Note: the PDK is modified. The flow below ran on ASAP7 with modified .lib files, in which the cells' delays, pin capacitances and power were randomly rescaled. The results are therefore not those of the original ASAP7. The other PDK files (.lef, .gds, wire RC) are unchanged.

$ cat src/rtl/payload_bus_scheduler.sv
// payload_bus_scheduler: round-robin owner of the shared payload bus.
// Grants one PE per burst, counts beats, flags the last one, releases.
// Ports: clk, rst_n (sync, active-low); req/req_len per-PE requests
// (len = beats-1); beat_valid from datapath; grant/grant_id registered
// owner; busy (XFER|RELEASE); beat_cnt; last_beat; done (RELEASE pulse);
// timeout (stall abort pulse, only with PAYLOAD_TIMEOUT_EN, else 0).
// Optional macro: PAYLOAD_TIMEOUT_EN enables the stall watchdog.
module payload_bus_scheduler #(
    parameter int NUM_PE      = 10,
    parameter int ID_W        = 4,
    parameter int LEN_W       = 4,
    parameter int TIMEOUT_CYC = 64
) (
    input  logic                    clk,
    input  logic                    rst_n,
    input  logic [NUM_PE-1:0]       req,
    input  logic [NUM_PE*LEN_W-1:0] req_len,
    input  logic                    beat_valid,
    output logic [NUM_PE-1:0]       grant,
    output logic [ID_W-1:0]         grant_id,
    output logic                    busy,
    output logic [LEN_W-1:0]        beat_cnt,
    output logic                    last_beat,
    output logic                    done,
    output logic                    timeout
);

    if ((1 << ID_W) < NUM_PE || TIMEOUT_CYC < 2) begin : g_bad_cfg
        $error("payload_bus_scheduler: bad parameters");
    end

    typedef enum logic [1:0] {IDLE, XFER, RELEASE} state_t;

    localparam int PW = ID_W + 2;

    state_t            state;
    logic [ID_W-1:0]   rr_ptr;
    logic [LEN_W-1:0]  len_q;
    logic              abort;

    logic [PW-1:0]     sh;
    logic [PW-1:0]     sum;
    logic [NUM_PE-1:0] rot;
    logic [ID_W-1:0]   win_id;
    logic [NUM_PE-1:0] win_oh;
    logic [LEN_W-1:0]  win_len;

    // rot[j] is the request of PE (rr_ptr+1+j) mod NUM_PE; the lowest
    // set j is the winner, so the last owner is searched last.
    always_comb begin
        sh     = PW'(rr_ptr) + PW'(1);
        rot    = NUM_PE'({req, req} >> sh);
        sum    = '0;
        win_id = '0;
        for (int j = NUM_PE - 1; j >= 0; j--) begin
            sum = PW'(rr_ptr) + PW'(j + 1);
            if (sum >= PW'(NUM_PE)) sum = sum - PW'(NUM_PE);
            if (rot[j]) win_id = sum[ID_W-1:0];
        end
        win_oh  = '0;
        win_len = '0;
        for (int p = 0; p < NUM_PE; p++) begin
            if (win_id == ID_W'(p)) begin
                win_oh[p] = 1'b1;
                win_len   = req_len[p*LEN_W +: LEN_W];
            end
        end
    end

    assign last_beat = (state == XFER) && (beat_cnt == len_q);
    assign busy      = (state != IDLE);
    assign done      = (state == RELEASE);

    always_ff @(posedge clk) begin
        if (!rst_n) begin
            state    <= IDLE;
            grant    <= '0;
            grant_id <= '0;
            rr_ptr   <= ID_W'(NUM_PE - 1);
            len_q    <= '0;
            beat_cnt <= '0;
        end else begin
            unique case (state)
                IDLE: begin
                    if (|req) begin
                        grant    <= win_oh;
                        grant_id <= win_id;
                        rr_ptr   <= win_id;
                        len_q    <= win_len;
                        beat_cnt <= '0;
                        state    <= XFER;
                    end
                end
                XFER: begin
                    if (beat_valid && !last_beat) begin
                        beat_cnt <= beat_cnt + 1'b1;
                    end else if (beat_valid || abort) begin
                        grant    <= '0;
                        grant_id <= '0;
                        beat_cnt <= '0;
                        state    <= RELEASE;
                    end
                end
                RELEASE: state <= IDLE;
                default: state <= IDLE;
            endcase
        end
    end

`ifdef PAYLOAD_TIMEOUT_EN
    localparam int TW = $clog2(TIMEOUT_CYC);

    logic [TW-1:0] stall;

    assign abort = (state == XFER) && !beat_valid
                && (stall == TW'(TIMEOUT_CYC - 1));

    // stall is zero in IDLE, so it starts cleared on XFER entry.
    always_ff @(posedge clk) begin
        if (!rst_n) begin
            stall   <= '0;
            timeout <= 1'b0;
        end else begin
            timeout <= abort;
            if (state != XFER || beat_valid || abort) stall <= '0;
            else stall <= stall + 1'b1;
        end
    end
`else
    assign abort   = 1'b0;
    assign timeout = 1'b0;
`endif

endmodule
$ cat config.mk
export PLATFORM = asap7
export DESIGN_NAME = payload_bus_scheduler
export DESIGN_NICKNAME = d
export VERILOG_FILES = /design/src/rtl/payload_bus_scheduler.sv
export SDC_FILE = /design/constraint.sdc
export NUM_CORES = 1
export LEC_CHECK = 0
export ABC_CLOCK_PERIOD_IN_PS = 575
export BUFFER_PORTS_ARGS = -buffer_cell BUFx2_ASAP7_75t_R
export CAP_MARGIN = 20
export CORE_MARGIN = 3
export CORE_UTILIZATION = 40
export CORNER = TC
export CTS_BUF_LIST = BUFx2_ASAP7_75t_R
export CTS_CLUSTER_DIAMETER = 25
export CTS_CLUSTER_SIZE = 30
export DETAILED_ROUTE_END_ITERATION = 6
export GPL_TIMING_DRIVEN = 0
export MAX_ROUTING_LAYER = M5
export SYNTH_ARGS = -nofsm -noshare
export SYNTH_HDL_FRONTEND = slang
export SYNTH_SLANG_ARGS = --single-unit
export TC_NLDM_LIB_FILES = /design/modified/asap7sc7p5t_AO_RVT_TT_nldm_211120.lib /design/modified/asap7sc7p5t_INVBUF_RVT_TT_nldm_220122.lib /design/modified/asap7sc7p5t_OA_RVT_TT_nldm_211120.lib /design/modified/asap7sc7p5t_SIMPLE_RVT_TT_nldm_211120.lib /design/modified/asap7sc7p5t_SEQ_RVT_TT_nldm_220123.lib
$ cat constraint.sdc
# times in ps, capacitances in fF
create_clock -name clk -period 575 [get_ports clk]
set_input_delay 57.5 -clock clk [delete_from_list [all_inputs] [get_ports clk]]
set_output_delay 57.5 -clock clk [all_outputs]
set_load 10 [all_outputs]
$ cat asap7_excerpts/config.mk
# From asap7/config.mk (excerpt)
# A value set with ?= is a default, which the design's own settings replace.
export DONT_USE_CELLS          = *x1p*_ASAP7* *xp*_ASAP7*
export DONT_USE_CELLS          += SDF* ICG*
export MIN_ROUTING_LAYER       ?= M2
export MIN_CLK_ROUTING_LAYER   ?= M4
export MAX_ROUTING_LAYER       ?= M7
$ cat asap7_excerpts/tech.lef
# From asap7/lef/asap7_tech_1x_201209.lef (excerpt)
LAYER M1
  TYPE ROUTING ;
  DIRECTION VERTICAL ;
  PITCH 0.036 ;
  WIDTH 0.018 ;
END M1
LAYER M2
  TYPE ROUTING ;
  DIRECTION HORIZONTAL ;
  WIDTH 0.018 ;
  PITCH 0.045 0.036 ;
END M2
LAYER M3
  TYPE ROUTING ;
  DIRECTION VERTICAL ;
  PITCH 0.036 ;
  WIDTH 0.018 ;
END M3
LAYER M4
  TYPE ROUTING ;
  DIRECTION HORIZONTAL ;
  PITCH 0.048 ;
  WIDTH 0.024 ;
END M4
LAYER M5
  TYPE ROUTING ;
  DIRECTION VERTICAL ;
  PITCH 0.048 ;
  WIDTH 0.024 ;
END M5
LAYER M6
  TYPE ROUTING ;
  DIRECTION HORIZONTAL ;
  PITCH 0.064 ;
  WIDTH 0.032 ;
END M6
LAYER M7
  TYPE ROUTING ;
  DIRECTION VERTICAL ;
  PITCH 0.064 ;
  WIDTH 0.032 ;
  TYPE ROUTING ;
  DIRECTION VERTICAL ;
END M7
# From asap7/lef/asap7sc7p5t_28_R_1x_220121a.lef (excerpt)
SITE asap7sc7p5t
  CLASS CORE ;
  SIZE 0.054 BY 0.270 ;
END asap7sc7p5t
$ cat asap7_excerpts/setRC.tcl
# From asap7/setRC.tcl (excerpt)
# kohm/um and fF/um, for estimates until the routed wires are extracted.
set_layer_rc -layer M2 -resistance 4.62311E-02 -capacitance 1.84542E-01
set_layer_rc -layer M3 -resistance 3.63251E-02 -capacitance 1.53955E-01
set_layer_rc -layer M4 -resistance 2.03083E-02 -capacitance 1.89434E-01
set_layer_rc -layer M5 -resistance 1.93005E-02 -capacitance 1.71593E-01
set_layer_rc -layer M6 -resistance 1.18619E-02 -capacitance 1.76146E-01
set_layer_rc -layer M7 -resistance 1.25311E-02 -capacitance 1.47030E-01
set_wire_rc -signal -resistance 3.23151E-02 -capacitance 1.73323E-01
set_wire_rc -clock -resistance 5.13971E-02 -capacitance 1.44549E-01
$ cat asap7_excerpts/modified/cells.lib
/* modified .lib (not the original values) */
/* An excerpt, not the whole library; the values are the modified ones that the flow read. Cells:
   for some kinds of gate, the type with the most instances after synthesis of the first run. It
   also covers part of the worst setup path after synthesis of the first run. Delay tables are given
   for some arcs of that path, cut to the rows and columns near its slews and loads. Where several
   tables fit an arc's edges, the slowest sets its delay; tables that set no delay on this path are
   left out. The other tables are samples, cut to their first index points. All files have the units
   and conditions of the first. Everything else is left out. */
/* /design/modified/asap7sc7p5t_AO_RVT_TT_nldm_211120.lib (modified) */
library (asap7sc7p5t_AO_RVT_TT_nldm_211120) {
  delay_model : table_lookup;
  capacitive_load_unit (1,ff);
  leakage_power_unit : "1pW";
  time_unit : "1ps";
  voltage_unit : "1V";
  nom_voltage : 0.7;
  lu_table_template (delay_template_7x7_x1) {
    variable_1 : input_net_transition;
    variable_2 : total_output_net_capacitance;
  }
  cell (AO21x1_ASAP7_75t_R) {
    area : 0.08748;
    leakage_power () {
      value : 245.093;
    }
    pin (Y) {
      direction : output;
      function : "(A1 * A2) + (B)";
      max_capacitance : 46.08;
    }
    pin (A1) {
      direction : input;
      capacitance : 0.44482;
    }
    pin (A2) {
      direction : input;
      capacitance : 0.456016;
    }
    pin (B) {
      direction : input;
      capacitance : 0.45659;
    }
  }
  cell (AO32x1_ASAP7_75t_R) {
    area : 0.11664;
    pin (Y) {
      direction : output;
      function : "(A1 * A2 * A3) + (B1 * B2)";
      max_capacitance : 46.08;
      timing () {
        related_pin : "A1";
        timing_sense : positive_unate;
        timing_type : combinational;
        when : "(A2 * A3 * B1 * !B2)";
        cell_fall (delay_template_7x7_x1) {
          index_1 ("40, 80");
          index_2 ("0.72, 1.44");
          values ( \
            "32.2935, 35.4407", \
            "38.8596, 42.1933" \
          );
        }
      }
    }
    pin (A1) {
      direction : input;
      capacitance : 0.401919;
    }
    pin (A2) {
      direction : input;
      capacitance : 0.333498;
    }
    pin (A3) {
      direction : input;
      capacitance : 0.372262;
    }
    pin (B1) {
      direction : input;
      capacitance : 0.354441;
    }
    pin (B2) {
      direction : input;
      capacitance : 0.320906;
    }
  }
}
/* /design/modified/asap7sc7p5t_INVBUF_RVT_TT_nldm_220122.lib (modified) */
library (asap7sc7p5t_INVBUF_RVT_TT_nldm_211120) {
  lu_table_template (delay_template_7x7_x1) {
    variable_1 : input_net_transition;
    variable_2 : total_output_net_capacitance;
  }
  cell (BUFx2_ASAP7_75t_R) {
    area : 0.0729;
    leakage_power () {
      value : 214.189;
    }
    pin (Y) {
      direction : output;
      function : "A";
      max_capacitance : 92.16;
      timing () {
        related_pin : "A";
        timing_sense : positive_unate;
        timing_type : combinational;
        cell_rise (delay_template_7x7_x1) {
          index_1 ("20, 40");
          index_2 ("1.44, 2.88, 5.76");
          values ( \
            "24.8726, 28.5768, 35.3193", \
            "30.9446, 34.7648, 41.5776" \
          );
        }
      }
    }
    pin (A) {
      direction : input;
      capacitance : 0.534279;
    }
  }
  cell (INVx1_ASAP7_75t_R) {
    area : 0.04374;
    leakage_power () {
      value : 106.922;
    }
    pin (Y) {
      direction : output;
      function : "!A";
      max_capacitance : 46.08;
      timing () {
        related_pin : "A";
        timing_sense : negative_unate;
        timing_type : combinational;
        cell_rise (delay_template_7x7_x1) {
          index_1 ("40, 80, 160");
          index_2 ("2.88, 5.76");
          values ( \
            "25.4125, 35.9657", \
            "34.8666, 48.8876", \
            "47.7549, 67.2937" \
          );
        }
      }
    }
    pin (A) {
      direction : input;
      capacitance : 0.464946;
    }
  }
}
/* /design/modified/asap7sc7p5t_OA_RVT_TT_nldm_211120.lib (modified) */
library (asap7sc7p5t_OA_RVT_TT_nldm_211120) {
  lu_table_template (delay_template_7x7_x1) {
    variable_1 : input_net_transition;
    variable_2 : total_output_net_capacitance;
  }
  power_lut_template (power_template_7x7_x1) {
    variable_1 : input_transition_time;
    variable_2 : total_output_net_capacitance;
  }
  cell (OA211x2_ASAP7_75t_R) {
    area : 0.11664;
    leakage_power () {
      value : 239.253;
    }
    pin (Y) {
      direction : output;
      function : "(A1 * B * C) + (A2 * B * C)";
      max_capacitance : 92.16;
      internal_power () {
        related_pin : "C";
        when : "(!A1 * A2 * B)";
        rise_power (power_template_7x7_x1) {
          index_1 ("5, 10");
          index_2 ("1.44, 2.88");
          values ( \
            "0.160557, 0.165831", \
            "0.158875, 0.164268" \
          );
        }
      }
    }
    pin (A1) {
      direction : input;
      capacitance : 0.395355;
    }
    pin (A2) {
      direction : input;
      capacitance : 0.418695;
    }
    pin (B) {
      direction : input;
      capacitance : 0.318988;
    }
    pin (C) {
      direction : input;
      capacitance : 0.327608;
    }
  }
  cell (OA31x2_ASAP7_75t_R) {
    area : 0.2187;
    pin (Y) {
      direction : output;
      function : "(A1 * B1) + (A2 * B1) + (A3 * B1)";
      max_capacitance : 92.16;
      timing () {
        related_pin : "A1";
        timing_sense : positive_unate;
        timing_type : combinational;
        cell_fall (delay_template_7x7_x1) {
          index_1 ("10, 20");
          index_2 ("1.44, 2.88");
          values ( \
            "26.8199, 30.5403", \
            "28.9525, 32.6617" \
          );
        }
      }
    }
    pin (A1) {
      direction : input;
      capacitance : 0.714222;
    }
    pin (A2) {
      direction : input;
      capacitance : 0.717917;
    }
    pin (A3) {
      direction : input;
      capacitance : 0.861548;
    }
    pin (B1) {
      direction : input;
      capacitance : 0.406458;
    }
  }
}
/* /design/modified/asap7sc7p5t_SIMPLE_RVT_TT_nldm_211120.lib (modified) */
library (asap7sc7p5t_SIMPLE_RVT_TT_nldm_211120) {
  lu_table_template (delay_template_7x7_x1) {
    variable_1 : input_net_transition;
    variable_2 : total_output_net_capacitance;
  }
  power_lut_template (power_template_7x7_x1) {
    variable_1 : input_transition_time;
    variable_2 : total_output_net_capacitance;
  }
  cell (AND2x2_ASAP7_75t_R) {
    area : 0.08748;
    leakage_power () {
      value : 260.628;
    }
    pin (Y) {
      direction : output;
      function : "(A * B)";
      max_capacitance : 92.16;
      internal_power () {
        related_pin : "B";
        rise_power (power_template_7x7_x1) {
          index_1 ("5, 10, 20");
          index_2 ("1.44, 2.88");
          values ( \
            "0.122568, 0.128117", \
            "0.120201, 0.125688", \
            "0.115936, 0.119121" \
          );
        }
      }
    }
    pin (A) {
      direction : input;
      capacitance : 0.439827;
    }
    pin (B) {
      direction : input;
      capacitance : 0.478953;
    }
  }
  cell (AND3x1_ASAP7_75t_R) {
    area : 0.08748;
    pin (Y) {
      direction : output;
      function : "(A * B * C)";
      max_capacitance : 46.08;
      timing () {
        related_pin : "A";
        timing_sense : positive_unate;
        timing_type : combinational;
        cell_rise (delay_template_7x7_x1) {
          index_1 ("20, 40, 80");
          index_2 ("0.72, 1.44");
          values ( \
            "22.6766, 25.9127", \
            "26.9161, 30.2493", \
            "32.6485, 35.9884" \
          );
        }
      }
    }
    pin (A) {
      direction : input;
      capacitance : 0.536677;
    }
    pin (B) {
      direction : input;
      capacitance : 0.503244;
    }
    pin (C) {
      direction : input;
      capacitance : 0.502584;
    }
  }
  cell (NAND2x1_ASAP7_75t_R) {
    area : 0.08748;
    leakage_power () {
      value : 174.26;
    }
    pin (Y) {
      direction : output;
      function : "(!A) + (!B)";
      max_capacitance : 46.08;
      timing () {
        related_pin : "A";
        timing_sense : negative_unate;
        timing_type : combinational;
        cell_rise (delay_template_7x7_x1) {
          index_1 ("5, 10, 20");
          index_2 ("0.72, 1.44, 2.88");
          values ( \
            "12.7638, 16.4098, 23.521", \
            "14.8738, 18.6394, 25.7269", \
            "19.3734, 23.068, 30.2434" \
          );
        }
      }
    }
    pin (A) {
      direction : input;
      capacitance : 0.772343;
    }
    pin (B) {
      direction : input;
      capacitance : 0.772458;
    }
  }
  cell (NOR2x1_ASAP7_75t_R) {
    area : 0.08748;
    leakage_power () {
      value : 99.296;
    }
    pin (Y) {
      direction : output;
      function : "(!A * !B)";
      max_capacitance : 46.08;
    }
    pin (A) {
      direction : input;
      capacitance : 0.871183;
    }
    pin (B) {
      direction : input;
      capacitance : 0.884947;
    }
  }
  cell (NOR2x2_ASAP7_75t_R) {
    area : 0.1458;
    pin (Y) {
      direction : output;
      function : "(!A * !B)";
      max_capacitance : 92.16;
      timing () {
        related_pin : "A";
        timing_sense : negative_unate;
        timing_type : combinational;
        cell_fall (delay_template_7x7_x1) {
          index_1 ("40, 80");
          index_2 ("2.88, 5.76, 11.52");
          values ( \
            "32.2081, 41.1509, 55.5535", \
            "43.0168, 55.4716, 74.6748" \
          );
        }
      }
    }
    pin (A) {
      direction : input;
      capacitance : 1.67979;
    }
    pin (B) {
      direction : input;
      capacitance : 1.78422;
    }
  }
  cell (OR3x1_ASAP7_75t_R) {
    area : 0.08748;
    leakage_power () {
      value : 178.804;
    }
    pin (Y) {
      direction : output;
      function : "(A) + (B) + (C)";
      max_capacitance : 46.08;
    }
    pin (A) {
      direction : input;
      capacitance : 0.520528;
    }
    pin (B) {
      direction : input;
      capacitance : 0.486695;
    }
    pin (C) {
      direction : input;
      capacitance : 0.486946;
    }
  }
  cell (OR4x1_ASAP7_75t_R) {
    area : 0.10206;
    pin (Y) {
      direction : output;
      function : "(A) + (B) + (C) + (D)";
      max_capacitance : 46.08;
      timing () {
        related_pin : "D";
        timing_sense : positive_unate;
        timing_type : combinational;
        cell_fall (delay_template_7x7_x1) {
          index_1 ("10, 20");
          index_2 ("0.72, 1.44");
          values ( \
            "48.2363, 53.4308", \
            "50.6227, 55.844" \
          );
        }
      }
    }
    pin (A) {
      direction : input;
      capacitance : 0.524634;
    }
    pin (B) {
      direction : input;
      capacitance : 0.485632;
    }
    pin (C) {
      direction : input;
      capacitance : 0.482044;
    }
    pin (D) {
      direction : input;
      capacitance : 0.499164;
    }
  }
  cell (TIELOx1_ASAP7_75t_R) {
    area : 0.04374;
    leakage_power () {
      value : 3.2284;
    }
    pin (L) {
      direction : output;
      function : "0";
    }
  }
  cell (XNOR2x2_ASAP7_75t_R) {
    area : 0.16038;
    leakage_power () {
      value : 484.901;
    }
    pin (Y) {
      direction : output;
      function : "(A * B) + (!A * !B)";
      max_capacitance : 92.16;
      timing () {
        related_pin : "A";
        timing_sense : positive_unate;
        timing_type : combinational;
        when : "B";
        cell_rise (delay_template_7x7_x1) {
          index_1 ("5, 10, 20");
          index_2 ("1.44, 2.88, 5.76");
          values ( \
            "25.0254, 29.2488, 36.5017", \
            "26.3449, 30.5677, 37.8221", \
            "28.914, 33.1229, 40.3502" \
          );
        }
      }
    }
    pin (A) {
      direction : input;
      capacitance : 1.0991;
    }
    pin (B) {
      direction : input;
      capacitance : 1.06259;
    }
  }
}
/* /design/modified/asap7sc7p5t_SEQ_RVT_TT_nldm_220123.lib (modified) */
library (asap7sc7p5t_SEQ_RVT_TT_nldm_220123) {
  lu_table_template (delay_template_7x7) {
    variable_1 : input_net_transition;
    variable_2 : total_output_net_capacitance;
  }
  power_lut_template (passive_power_template_7x1) {
    variable_1 : input_transition_time;
  }
  cell (DFFHQNx1_ASAP7_75t_R) {
    area : 0.2916;
    leakage_power () {
      value : 519.206;
    }
    pin (QN) {
      direction : output;
      function : "IQN";
      max_capacitance : 46.08;
      timing () {
        related_pin : "CLK";
        timing_sense : non_unate;
        timing_type : rising_edge;
        cell_fall (delay_template_7x7) {
          index_1 ("5, 10, 20");
          index_2 ("1.44, 2.88, 5.76");
          values ( \
            "62.7801, 73.0917, 88.5003", \
            "64.9345, 75.247, 90.6562", \
            "68.9929, 79.3033, 94.7163" \
          );
        }
      }
    }
    pin (CLK) {
      direction : input;
      capacitance : 0.455747;
      internal_power () {
        when : "(!D * !QN)";
        fall_power (passive_power_template_7x1) {
          index_1 ("5, 10, 20");
          values ( \
            "0.482023, 0.47914, 0.474185" \
          );
        }
      }
    }
    pin (D) {
      direction : input;
      capacitance : 0.536469;
    }
    ff (IQN,IQNN) {
      clocked_on : "CLK";
      next_state : "!D";
    }
  }
}
The following results are with the modified .lib, not the original.
; After elaboration in Yosys (flattened, before gate mapping)
; Cells that the tools add are included.
[totals]
ff_bits = 28
latchBits = 0
ram_bits = 0
mem_bits_ro = 0
input_bits = 53
output_inout_bits = 22
wordCells = 121
n_memories = 0
[classes]
addsub = 21
mul = 0
div_mod_pow = 0
magnitude_cmp = 10
eq_ne = 16
shifts = 1
n_mux = 55
bitwise = 0
n_reduce_logical = 12
[ops]
columns = operator, count
row1 = 4-bit 2-to-1 mux, 35
row2 = "5-bit by 4-bit >= comparator with 1-bit output, second input constant", 10
row3 = "4-bit subtractor, second input constant", 10
row4 = 10-bit 2-to-1 mux, 3
row5 = "4-bit by 3-bit adder with 5-bit output, second input constant", 4
row6 = 10-bit case mux with 2 select lines, 1
row7 = 20-bit by 5-bit >> shifter with 10-bit output, 1
row8 = "4-bit by 3-bit equality test with 1-bit output, second input constant", 4
row9 = 4-bit case mux with 2 select lines, 2
row10 = "4-bit by 4-bit adder with 5-bit output, second input constant", 3
row11 = "4-bit by 2-bit adder with 5-bit output, second input constant", 2
row12 = 1-bit 2-to-1 mux, 10
row13 = 10-bit OR reduction, 1
row14 = "4-bit by 2-bit equality test with 1-bit output, second input constant", 2
row15 = "4-bit equality test, second input constant", 2
row16 = 2-bit 2-to-1 mux, 3
row17 = "2-bit != test, second input constant", 3
row18 = 3-bit AND reduction, 2
row19 = "4-bit by 1-bit adder with 5-bit output, second input constant", 1
row20 = "4-bit by 1-bit adder with 4-bit output, second input constant", 1
row21 = "4-bit by 1-bit equality test with 1-bit output, second input constant", 1
row22 = 4-bit equality test, 1
row23 = 4-bit zero test, 1
row24 = 2-bit case mux with 2 select lines, 1
row25 = 9 further kinds, 11

; Depth between registers and ports, before layout
; Gate-level depths: netlist of the first run.
[depth]
depth_word = 24
mapped_depth = 15
mapped_depth_nobuf = 12

; Worst setup path before layout of the first run
; Ideal clock, no wire load.
[synth_path]
kind = register to register
startpoint = register rr_ptr[0]
endpoint = register len_q[0]
setup_time_ps = 7.8
arrival_ps = 519.1
required_time_ps = 567.2
setup_slack_ps = 48.0
stages_incl_launch_ff = 14
path_buffers = 1
synth_period_minus_slack_ps = 527.0
cell_sequence = DFFHQNx1 -> INVx1 -> BUFx2 -> AND3x1 -> AO221x1 -> AOI221x1 -> AO32x1 -> OR4x1 -> OA21x2 -> AOI221x1 -> NOR2x2 -> AO32x1 -> OR3x1 -> OA31x2
[synth_via]
elab_chain_len = 24
elab_cells_between_ends = 71
classes_between = add/sub: 20 / order compare: 10 / eq/ne: 9 / shift: 1 / mux: 30 / reduce/logical: 1
[synth_rtl]
columns = item, line_no
row1 = "start, declared", 37  ; logic [ID_W-1:0] rr_ptr;
row2 = "start signal, assigned", 79  ; rr_ptr <= ID_W'(NUM_PE - 1);
row3 = "start signal, assigned", 88  ; rr_ptr <= win_id;
row4 = 4-bit by 4-bit adder with 5-bit output, 56  ; sum = PW'(rr_ptr) + PW'(j + 1);
row5 = 4-bit subtractor or 5-bit by 4-bit >= comparator with 1-bit output (tied branches), 57  ; if (sum >= PW'(NUM_PE)) sum = sum - PW'(NUM_PE);
row6 = 4-bit 2-to-1 mux, 57
row7 = 4-bit 2-to-1 mux (9 in a row), 58  ; if (rot[j]) win_id = sum[ID_W-1:0];
row8 = 4-bit 2-to-1 mux *, 58
row9 = 4-bit zero test, 63  ; if (win_id == ID_W'(p)) begin
row10 = 4-bit 2-to-1 mux (9 in a row), 63
row11 = 4-bit 2-to-1 mux *, 63
row12 = "end signal, assigned", 89  ; len_q <= win_len;
row13 = "end, declared", 38  ; logic [LEN_W-1:0] len_q;
; Every way passes the cells marked *; elsewhere a longest branch is shown, timed or not.
; A chain may end at the register's enable or synchronous reset.

; Worst setup path in the final report of the first run
[layout_path]
startpoint = register rr_ptr[1]
endpoint = register len_q[3]
; Same word-level chain as after synthesis.

; Cells and area after synthesis of the first run, for the excerpt's cell types
[synth_cells_by_type]
columns = lib_cell, count, area_um2
row1 = INVx1, 46, 2.012
row2 = BUFx2, 40, 2.916
row3 = AND2x2, 34, 2.974
row4 = OA211x2, 33, 3.849
row5 = NAND2x1, 30, 2.624
row6 = DFFHQNx1, 28, 8.165
row7 = AO21x1, 25, 2.187
row8 = AO32x1, 23, 2.683
row9 = OR3x1, 23, 2.012
row10 = AND3x1, 19, 1.662
row11 = NOR2x1, 13, 1.137
row12 = OR4x1, 8, 0.816
row13 = OA31x2, 5, 1.094
row14 = XNOR2x2, 3, 0.481
row15 = NOR2x2, 2, 0.292
row16 = TIELOx1, 1, 0.044
row17 = types not in the excerpt (26), 123, 16.271
row18 = all cells, 456, 51.220

; Slew, load and delay along the worst setup path after synthesis of the first run
; Ideal clock, no wire load.
[synth_launch]
kind = register to register
launch_clock_arrival_ps = 0.0
[synth_path_arcs]
columns = lib_cell, pins, edge_in_out, in_slew_ps, load_cap_fF, arc_delay_ps, out_arrival_ps
row1 = DFFHQNx1, CLK to QN, rise to fall, 0.0, 4.27, 78.4, 78.4
row2 = INVx1, A to Y, fall to rise, 54.3, 2.94, 29.0, 107.4
row3 = BUFx2, A to Y, rise to rise, 34.5, 5.13, 38.4, 145.8
row4 = AND3x1, A to Y, rise to rise, 29.9, 0.35, 23.1, 168.9
row5 = AO221x1, A2 to Y, rise to rise, 9.1, 0.70, 24.8, 193.6
row6 = AOI221x1, C to Y, rise to fall, 12.3, 4.80, 30.6, 224.2
row7 = AO32x1, A1 to Y, fall to fall, 66.8, 0.50, 35.7, 259.9
row8 = OR4x1, D to Y, fall to fall, 10.2, 0.47, 46.5, 306.4
row9 = OA21x2, A2 to Y, fall to fall, 15.7, 0.67, 26.3, 332.7
row10 = AOI221x1, A2 to Y, fall to rise, 9.3, 5.92, 42.1, 374.9
row11 = NOR2x2, A to Y, rise to fall, 77.3, 3.50, 44.9, 419.8
row12 = AO32x1, A3 to Y, fall to fall, 46.9, 0.49, 36.2, 456.1
row13 = OR3x1, C to Y, fall to fall, 9.9, 0.71, 37.1, 493.2
row14 = OA31x2, A1 to Y, fall to fall, 16.8, 0.53, 25.9, 519.1
[synth_capture]
arrival_ps = 519.1
required_time_ps = 567.2
setup_slack_ps = 48.0

The following results are with the modified .lib, not the original.
==> results.yml, run 1 <==
finish:
  areaGrowthSynthToFinish_pct: 17.70
  utilization_pct: 48.26
  multi_input_area_um2: 37.35
  layout-drive-gt1-share_pct: 48.80
  final_nets: 597
  regArea_um2: 8.179
  diodes: 0
  design_area_um2: 60.29
  fin_cells: 625
  fill_cells: 726
placed_design:
  port_buffers: 73
  pre_cts_ws_ps: -30.61
  placed_cells: 611
  gp_congestion: 0.6632
  dp_hpwl_mm: 1.283
  place_area_um2: 58.93
setup_path:
  worstSetupPathType: "flop to flop"
  worstSetupStartpoint: "rr_ptr[1]"
  cp-endpoint: "len_q[3]"
  critPathRequiredTime_ps: 623
  reg2reg_depth: 14
  r2r-start: "rr_ptr[1]"
  worst_setup_path_start_kind: "flop"
  end_kind: "flop"
  r2r-end: "len_q[3]"
  critical_path_arrival_ps: 612
  critPathMaxFanout: 10
  r2r_slack_ps: 11
synthesis:
  synthTopCellsByCount: "46 x INVx1, 40 x BUFx2, 34 x AND2x2, 33 x OA211x2, 30 x NAND2x1"
  synth.distinct_cells: 42
  synthCells: 456
  yosysWarningCount: 1
  yosysSeqAreaShare_pct: 15.94
  syn_area_um2: 51.22
  synth_area_leaders: "DFFHQNx1 16%, OA211x2 7.5%, AND2x2 5.8%"
  synth.most_common_cell: "INVx1"
  synthesis.nets: 509
  avgSynthCellArea_um2: 0.1123
  ys_ff_latch: 28
  synth_top_area_share_pct: 15.94
  synth_area_leader_cell: "DFFHQNx1"
  synthArstFlopShare_pct: 0
  synth_flop_cell: "DFFHQNx1"
global_routing:
  grt_pass1_wl_mm: 2.326
  grt_overflow: 0
  grt_max_degree: 17
  grt_pass1_vias: 4169
  grt_use_total_pct: 7.753
status:
  status: "complete, no violations"
min_path:
  min_path_type: "input pin to flop"
timing:
  worst_slew_pin_slew_ps: 93.47
  fmax_mhz: 1773
  relSlewSlack_pct: 70.79
  slew_viol_final: 0
  worst_slack_ps: 11.02
  clock_skew_ps: 7.904
  setup_viol_count_final: 0
  fin_crit_sh_pct: 98.08
  timing.final.crit_period_ps: 564.0
  hold_violations: 0
routing:
  drt_iter0_drc: 153
  drtPass1Iterations: 4
  drc: 0
  ant_nets: 0
  wl_per_cell_um: 2.515
  routed_wl_mm: 1.572
  vias: 4824
  via_per_inst: 7.718
floorplanning:
  core_area_um2: 124.9
  pin_count: 75
  start_util_pct: 41.00
  dieArea_um2: 299.8
  die_w_um: 17.32
  die_height_um: 17.32
  core.rowCount: 41
clock_tree:
  tritoncts: "built"
  clk_pin_slew_ps: 56
  cts_made_buffers: 3
  clk_latency_ps: 63
  clock_sinks: 28
  ctsRootBufferMaster: "BUFx2"
  clockBufferDepth: 2
  h-tree-depth: 1
run:
  cap_violations: 0
-- through the flow --
step / hold WS (ps) / setup TNS (ps)
6_report: 13.25 / 0
5_1_grt: 10.84 / -1.270
4_1_cts: 12.54 / 0
3_5_place_dp: 87.34 / -83.12
3_3_place_gp: 86.67 / -91.67
2_1_floorplan: 72.80 / 0
-- cell type report --
type	instances	area share, %
plain buffers	46	6.119
clock buffers	3	0.3628
clock inverters	1	0.1451
inverters	47	3.434
multi-input cells	334	61.96
flip-flops and latches	28	13.57
well taps	82	3.966
tie cells	1	0.07255
repair buffers	83	10.37
-- logic make-up (layout without fill, tap and decap cells) --
group / Yosys count / in the layout / share of synthesized area (%)
AO/OA/AOI/OAI: 175 / 175 / 43.07
XOR/XNOR: 6 / 6 / 1.879
other: 1 / 1 / 0.08540
flip-flops: 28 / 28 / 15.94
buffers and inverters: 93 / 180 / 11.22
AND/OR/NAND/NOR: 153 / 153 / 27.81
-- critical path, stage by stage (launching register included) --
cell and delay, ps:
DFFHQNx1 88, BUFx6f 35, BUFx3 30, OA211x2 35, OR3x1 56, OA211x2 54
AO21x1 30, OA21x2 24, OA31x2 23, OA211x2 39, NOR2x1 22, BUFx3 31
AND2x2 22, AO221x1 28, OA31x2 28
-- worst min path at each step --
stage                startpoint           to  slack, ps  cells past startpoint
CTS                  beat_valid     state[0]         13                      3
global route         beat_valid     state[0]         11                      3
global placement       grant[4]     grant[4]         87                      3
finish               beat_valid     state[0]         13                      3
detailed placement  grant_id[2]  grant_id[2]         87                      3
floorplan            beat_valid     state[0]         73                      2
-- flip-flops by register name, summed over array words and instances (netlist names) --
register  count
len_q         4
beat_cnt      4
grant        10
state         2
rr_ptr        4
grant_id      4
-- cells in the final DEF, fill, tap and decap left out, drive strengths merged, types with 7 or more instances in the layout --
cell type / instances
AND2: 34
AND3: 19
AO21: 25
AO22: 7
AO221: 11
AO32: 23
AOI211: 7
BUF: 132
DFFHQN: 28
INV: 48
NAND2: 31
NOR2: 15
OA21: 26
OA211: 33
OAI21: 12
OR2: 12
OR3: 23
OR4: 8
-- layer usage --
metal  share of wire (%)  wire length, um  GRT usage (%)  vias to the layer above
M7                     0                0              -                        -
M6                     0                0              -                        0
M5                   2.0               32          1.173                        0
M4                    13              201          1.666                       29
M3                    45              711          11.41                      355
M2                    40              627          14.53                     2593
M1                     -                -              -                     1847
-- timing repair --
item,4_1_cts,5_1_grt
hold buffers,0,0
pin swaps,3,2
setup buffers,6,4
resized for setup,1,2
setup endpoints to repair,4,4
Power of run 1 is not shown: default switching activity piles up to over one toggle a cycle in this logic, so the estimate is an artifact.
==> run 2, diff against run 1 <==
--- a/config.mk
+++ b/config.mk
@@ -5,7 +5,7 @@
 export SDC_FILE = /design/constraint.sdc
 export NUM_CORES = 1
 export LEC_CHECK = 0
-export ABC_CLOCK_PERIOD_IN_PS = 575
+export ABC_CLOCK_PERIOD_IN_PS = 671
 export BUFFER_PORTS_ARGS = -buffer_cell BUFx2_ASAP7_75t_R
 export CAP_MARGIN = 20
 export CORE_MARGIN = 3
==> constraint.sdc (replaced) <==
# times in ps, capacitances in fF
create_clock -name clk -period 671 [get_ports clk]
set_input_delay 67.1 -clock clk [delete_from_list [all_inputs] [get_ports clk]]
set_output_delay 67.1 -clock clk [all_outputs]
set_load 10 [all_outputs]
The following results are with the modified .lib, not the original.
==> run 2 against run 1 <==
Net effect:
- final cell count decreased by 1.6%
- via count down 2.0%
- critical path depth decreased by 1
- register-to-register slack better by 40 ps
- die area is the same
- critical path type unchanged
- setup slack better by 40 ps
- clock skew fell by 0.49 ps
==> results.yml, run 2 (same netlist as run 1, synthesis figures left out) <==
clock_tree:
  cts_made_buffers: 3
  holdBufCountCts: 0
  postCtsSetupBuffers: 0
  clk_pin_slew_ps: 56
  clock_sinks: 28
  post_cts_resize_count: 0
  tritoncts: "built"
  h-tree-depth: 1
  clockBufferDepth: 2
  ctsRootBufferMaster: "BUFx2"
  clk_latency_ps: 61
finish:
  top_register: "grant"
  largest_reg_flops: 10
  final_nets: 587
  final_cell_mix: "116 x BUFx2, 46 x INVx1, 34 x AND2x2"
  areaGrowthSynthToFinish_pct: 15.66
  diodes: 0
  layout-drive-gt1-share_pct: 47.65
  fin_cells: 615
  final_common_cell: "BUFx2"
timing:
  rsz0062_at_grt: "false"
  clock_skew_ps: 7.409
  hold_violations: 0
  timing.final.crit_period_ps: 619.9
  worst_slew_pin_slew_ps: 111.3
  setup_viol_count_final: 0
  slew_viol_final: 0
  fmax_mhz: 1613
  relSlewSlack_pct: 65.23
  totalNegativeSetupSlack_ps: 0
  fin_crit_sh_pct: 92.39
  worst_slack_ps: 51.08
status:
  status: "complete, no violations"
floorplanning:
  core.rowCount: 41
  start_util_pct: 41.00
  pin_count: 75
  core_area_um2: 124.9
  dieArea_um2: 299.8
  die_height_um: 17.32
  die_w_um: 17.32
routing:
  ant_nets: 0
  drt_iter0_drc: 145
  wl_m3_um: 704
  via_per_inst: 7.688
  wl_m4_um: 195
  wl_m2_um: 633
  drtPass1Iterations: 4
  drc: 0
  wl_per_cell_um: 2.543
  routed_wl_mm: 1.564
  vias: 4728
setup_path:
  worstSetupStartpoint: "rr_ptr[0]"
  critPathMaxFanout: 10
  worstSetupPathType: "flop to flop"
  end_kind: "flop"
  r2r_slack_ps: 51
  worst_setup_path_start_kind: "flop"
  r2r-start: "rr_ptr[0]"
  critPathRequiredTime_ps: 735
  critical_path_arrival_ps: 684
placed_design:
  gp_congestion: 0.6632
  pre_cts_ws_ps: 65.39
  dp_hpwl_mm: 1.283
  port_buffers: 73
  placed_cells: 611
global_routing:
  grt_use_total_pct: 7.735
  grt_max_degree: 17
  grt_pass1_wl_mm: 2.318
  grt_pass1_vias: 4115
  grt_overflow: 0
min_path:
  min_path_type: "input pin to flop"
  min_from: "beat_valid"
run:
  cap_violations: 0
## run 2: changes by cell type in the layout (fill, tap and decap cells not counted), sizes merged
cell	delta
BUF	-10
## run 2: layer usage
metal | up-vias | part of all wire (%) | global-route usage [%]
M5 | 0 | 2.0 | 1.041
M4 | 28 | 12 | 1.704
M3 | 342 | 45 | 11.41
M6 | 0 | 0 | -
M2 | 2531 | 40 | 14.55
M7 | - | 0 | -
M1 | 1827 | - | -
## run 2: path summary, 6_finish.rpt
check                                 to  cells past startpoint
worst max-delay path            len_q[0]                     13
worst min-delay path            state[0]                      3
worst max register to register  len_q[0]                     13
worst min register to register  grant[2]                      3
## run 2: per-stage QoR
stage | utilization [%] | hold slack [ps] | area [um2]
3_3_place_gp | 47.17 | 86.67 | 58.93
3_5_place_dp | 47.17 | 87.34 | 58.93
2_1_floorplan | - | 82.40 | 51.22
5_1_grt | 47.42 | 20.44 | 59.24
4_1_cts | 47.42 | 22.14 | 59.24
6_report | 47.42 | 24.40 | 59.24
## run 2: final cells by class
class	count	area [um2]
Timing Repair Buffer	73	5.322
Sequential cell	28	8.165
Fill cell	722	65.70
Clock buffer	3	0.2187
Buffer	46	3.674
Clock inverter	1	0.08748
Tie cell	1	0.04374
Multi-Input combinational cell	334	37.27
Tap cell	82	2.391
Inverter	47	2.070
## run 2: critical path, stage by stage (launching register included)
cell,delay (ps)
DFFHQNx1,106
INVx1,38
BUFx2,48
AND3x1,26
AO221x1,27
AOI221x1,39
AO32x1,40
OR4x1,48
OA21x2,27
AOI221x1,53
NOR2x2,59
AO32x1,40
OR3x1,37
OA31x2,27
Power of run 2 is left out for the same reason.
==> run 3, diff against run 2 <==
--- a/config.mk
+++ b/config.mk
@@ -9,7 +9,7 @@
 export BUFFER_PORTS_ARGS = -buffer_cell BUFx2_ASAP7_75t_R
 export CAP_MARGIN = 20
 export CORE_MARGIN = 3
-export CORE_UTILIZATION = 40
+export CORE_UTILIZATION = 49
 export CORNER = TC
 export CTS_BUF_LIST = BUFx2_ASAP7_75t_R
 export CTS_CLUSTER_DIAMETER = 25
@@ -17,6 +17,7 @@
 export DETAILED_ROUTE_END_ITERATION = 6
 export GPL_TIMING_DRIVEN = 0
 export MAX_ROUTING_LAYER = M5
+export PLACE_DENSITY = 0.73
 export SYNTH_ARGS = -nofsm -noshare
 export SYNTH_HDL_FRONTEND = slang
 export SYNTH_SLANG_ARGS = --single-unit
The following results are with the modified .lib, not the original.
==> run 3 against run 2 <==
Net effect:
- clock-buffer cell count is the same
- global-route usage grew 0.85 points
- register-to-register slack improved by 23 ps
- cell area shrank 0.49%
- sequential cell count unchanged
- sequential share of layout area increased by 0.068 points
- wire length fell by 3.5%
- die area decreased by 12%
- utilization increased by 12 points
- final cell count fell by 1.6%
- largest cell class unchanged
==> results.yml, run 3 (same netlist as run 1, synthesis figures left out) <==
status:
  status: "complete, no violations"
setup_path:
  worstSetupStartpoint: "rr_ptr[0]"
  end_kind: "flop"
  r2r-start: "rr_ptr[0]"
  reg2reg_depth: 13
  worstSetupPathType: "flop to flop"
  cp.buffers_inverters: 2
  r2r-end: "len_q[0]"
  critPathMaxStageDelay_ps: 102
  cp_cell_sequence: "INVx1, BUFx2, AND3x1, AO221x1, AOI221x1, AO32x1, OR4x1, OA21x2, AOI221x1, NOR2x2, AO32x1, OR3x1, OA31x2"
  critical_path_arrival_ps: 668
  worst_setup_path_start_kind: "flop"
  critPathRequiredTime_ps: 743
  crit_family: "compound AO/OA/AOI/OAI gates"
  crit_slowest_cell: "DFFHQNx1"
  crit_cells: 13
  r2r_slack_ps: 75
  critPathMaxFanout: 10
timing:
  hold_violations: 0
  setup_viol_count_final: 0
  worst_slew_pin_slew_ps: 101.7
  relSlewSlack_pct: 68.22
  totalNegativeSetupSlack_ps: 0
  timing.final.crit_period_ps: 596.5
  rsz0062_at_grt: "false"
  fin_crit_sh_pct: 88.89
  clock_skew_ps: 6.308
  slew_viol_final: 0
  fmax_mhz: 1677
clock_tree:
  clk_pin_slew_ps: 56
  postCtsSetupBuffers: 0
  cts_made_buffers: 3
  ctsRootBufferMaster: "BUFx2"
  clock_sinks: 28
  clk_latency_ps: 61
  post_cts_resize_count: 0
  clockBufferDepth: 2
  tritoncts: "built"
  h-tree-depth: 1
  holdBufCountCts: 0
routing:
  drc: 0
  routed_wl_mm: 1.509
  wl_m2_um: 528
  wl_m3_um: 716
  drtPass1Iterations: 4
  via_per_inst: 7.967
  ant_nets: 0
  vias: 4820
  wl_m4_um: 141
  drt_iter0_drc: 185
  wl_per_cell_um: 2.494
min_path:
  min_to: "state[0]"
  whs_path_depth: 3
  min_path_type: "input pin to flop"
  min_from: "beat_valid"
floorplanning:
  dieArea_um2: 263.2
  die_height_um: 16.22
  core_area_um2: 98.68
  start_util_pct: 51.91
  pin_count: 75
  core.rowCount: 36
  die_w_um: 16.22
finish:
  fill_cells: 568
  areaGrowthSynthToFinish_pct: 15.09
  largest_reg_flops: 10
  layout-drive-gt1-share_pct: 47.65
  final_common_cell: "BUFx2"
  final_nets: 587
  diodes: 0
  final_cell_mix: "116 x BUFx2, 46 x INVx1, 34 x AND2x2"
  top_register: "grant"
global_routing:
  grt_pass1_wl_mm: 2.284
  grt_pass1_vias: 4295
  grt_max_degree: 17
  grt_use_total_pct: 8.583
  grt_overflow: 0
placed_design:
  dp_hpwl_mm: 1.245
  gp_congestion: 0.7090
  port_buffers: 73
run:
  cap_violations: 0
==> run 3: cell counts in the layout (fill, tap and decap cells not counted) <==
Identical to the previous run, type by type.
==> run 3: through the flow <==
step	hold WS, ps	utilization, %	instances	setup WS [ps]	cell area, um2
after floorplan	82.40	-	456	144.0	51.22
after CTS	23.46	59.74	605	77.25	58.95
final	24.22	59.74	605	74.53	58.95
after detailed placement	86.84	59.43	601	79.17	58.64
after global placement	86.75	59.43	601	81.32	58.64
after global routing	19.81	59.74	605	50.45	58.95
==> run 3: layout make-up <==
| class | count | area (um2) | share of cell area, % |
|---|---|---|---|
| Sequential cell | 28 | 8.165 | 13.85 |
| Timing Repair Buffer | 73 | 5.322 | 9.028 |
| Clock inverter | 1 | 0.08748 | 0.1484 |
| Multi-Input combinational cell | 334 | 37.27 | 63.22 |
| Inverter | 47 | 2.070 | 3.512 |
| Tie cell | 1 | 0.04374 | 0.07420 |
| Clock buffer | 3 | 0.2187 | 0.3710 |
| Buffer | 46 | 3.674 | 6.233 |
| Tap cell | 72 | 2.100 | 3.562 |
==> run 3: how the worst max path moves through the flow <==
stage | endpoint
after floorplan | len_q[0]
after global placement | len_q[0]
after detailed placement | len_q[0]
after CTS | len_q[0]
after global routing | len_q[0]
final | len_q[0]
==> run 3: tightest hold or removal path, cell delays in order <==
cell     delay, ps
BUFx2           16
NAND2x1          9
OA21x2          24
==> run 3: per-layer routing <==
| layer | GRT usage [%] | part of all wire (%) |
|---|---|---|
| M2 | 14.10 | 35 |
| M3 | 13.30 | 47 |
| M4 | 1.364 | 9.3 |
| M5 | 3.160 | 8.1 |
| M6 | - | 0 |
| M7 | - | 0 |
Power of run 3 is left out for the same reason.
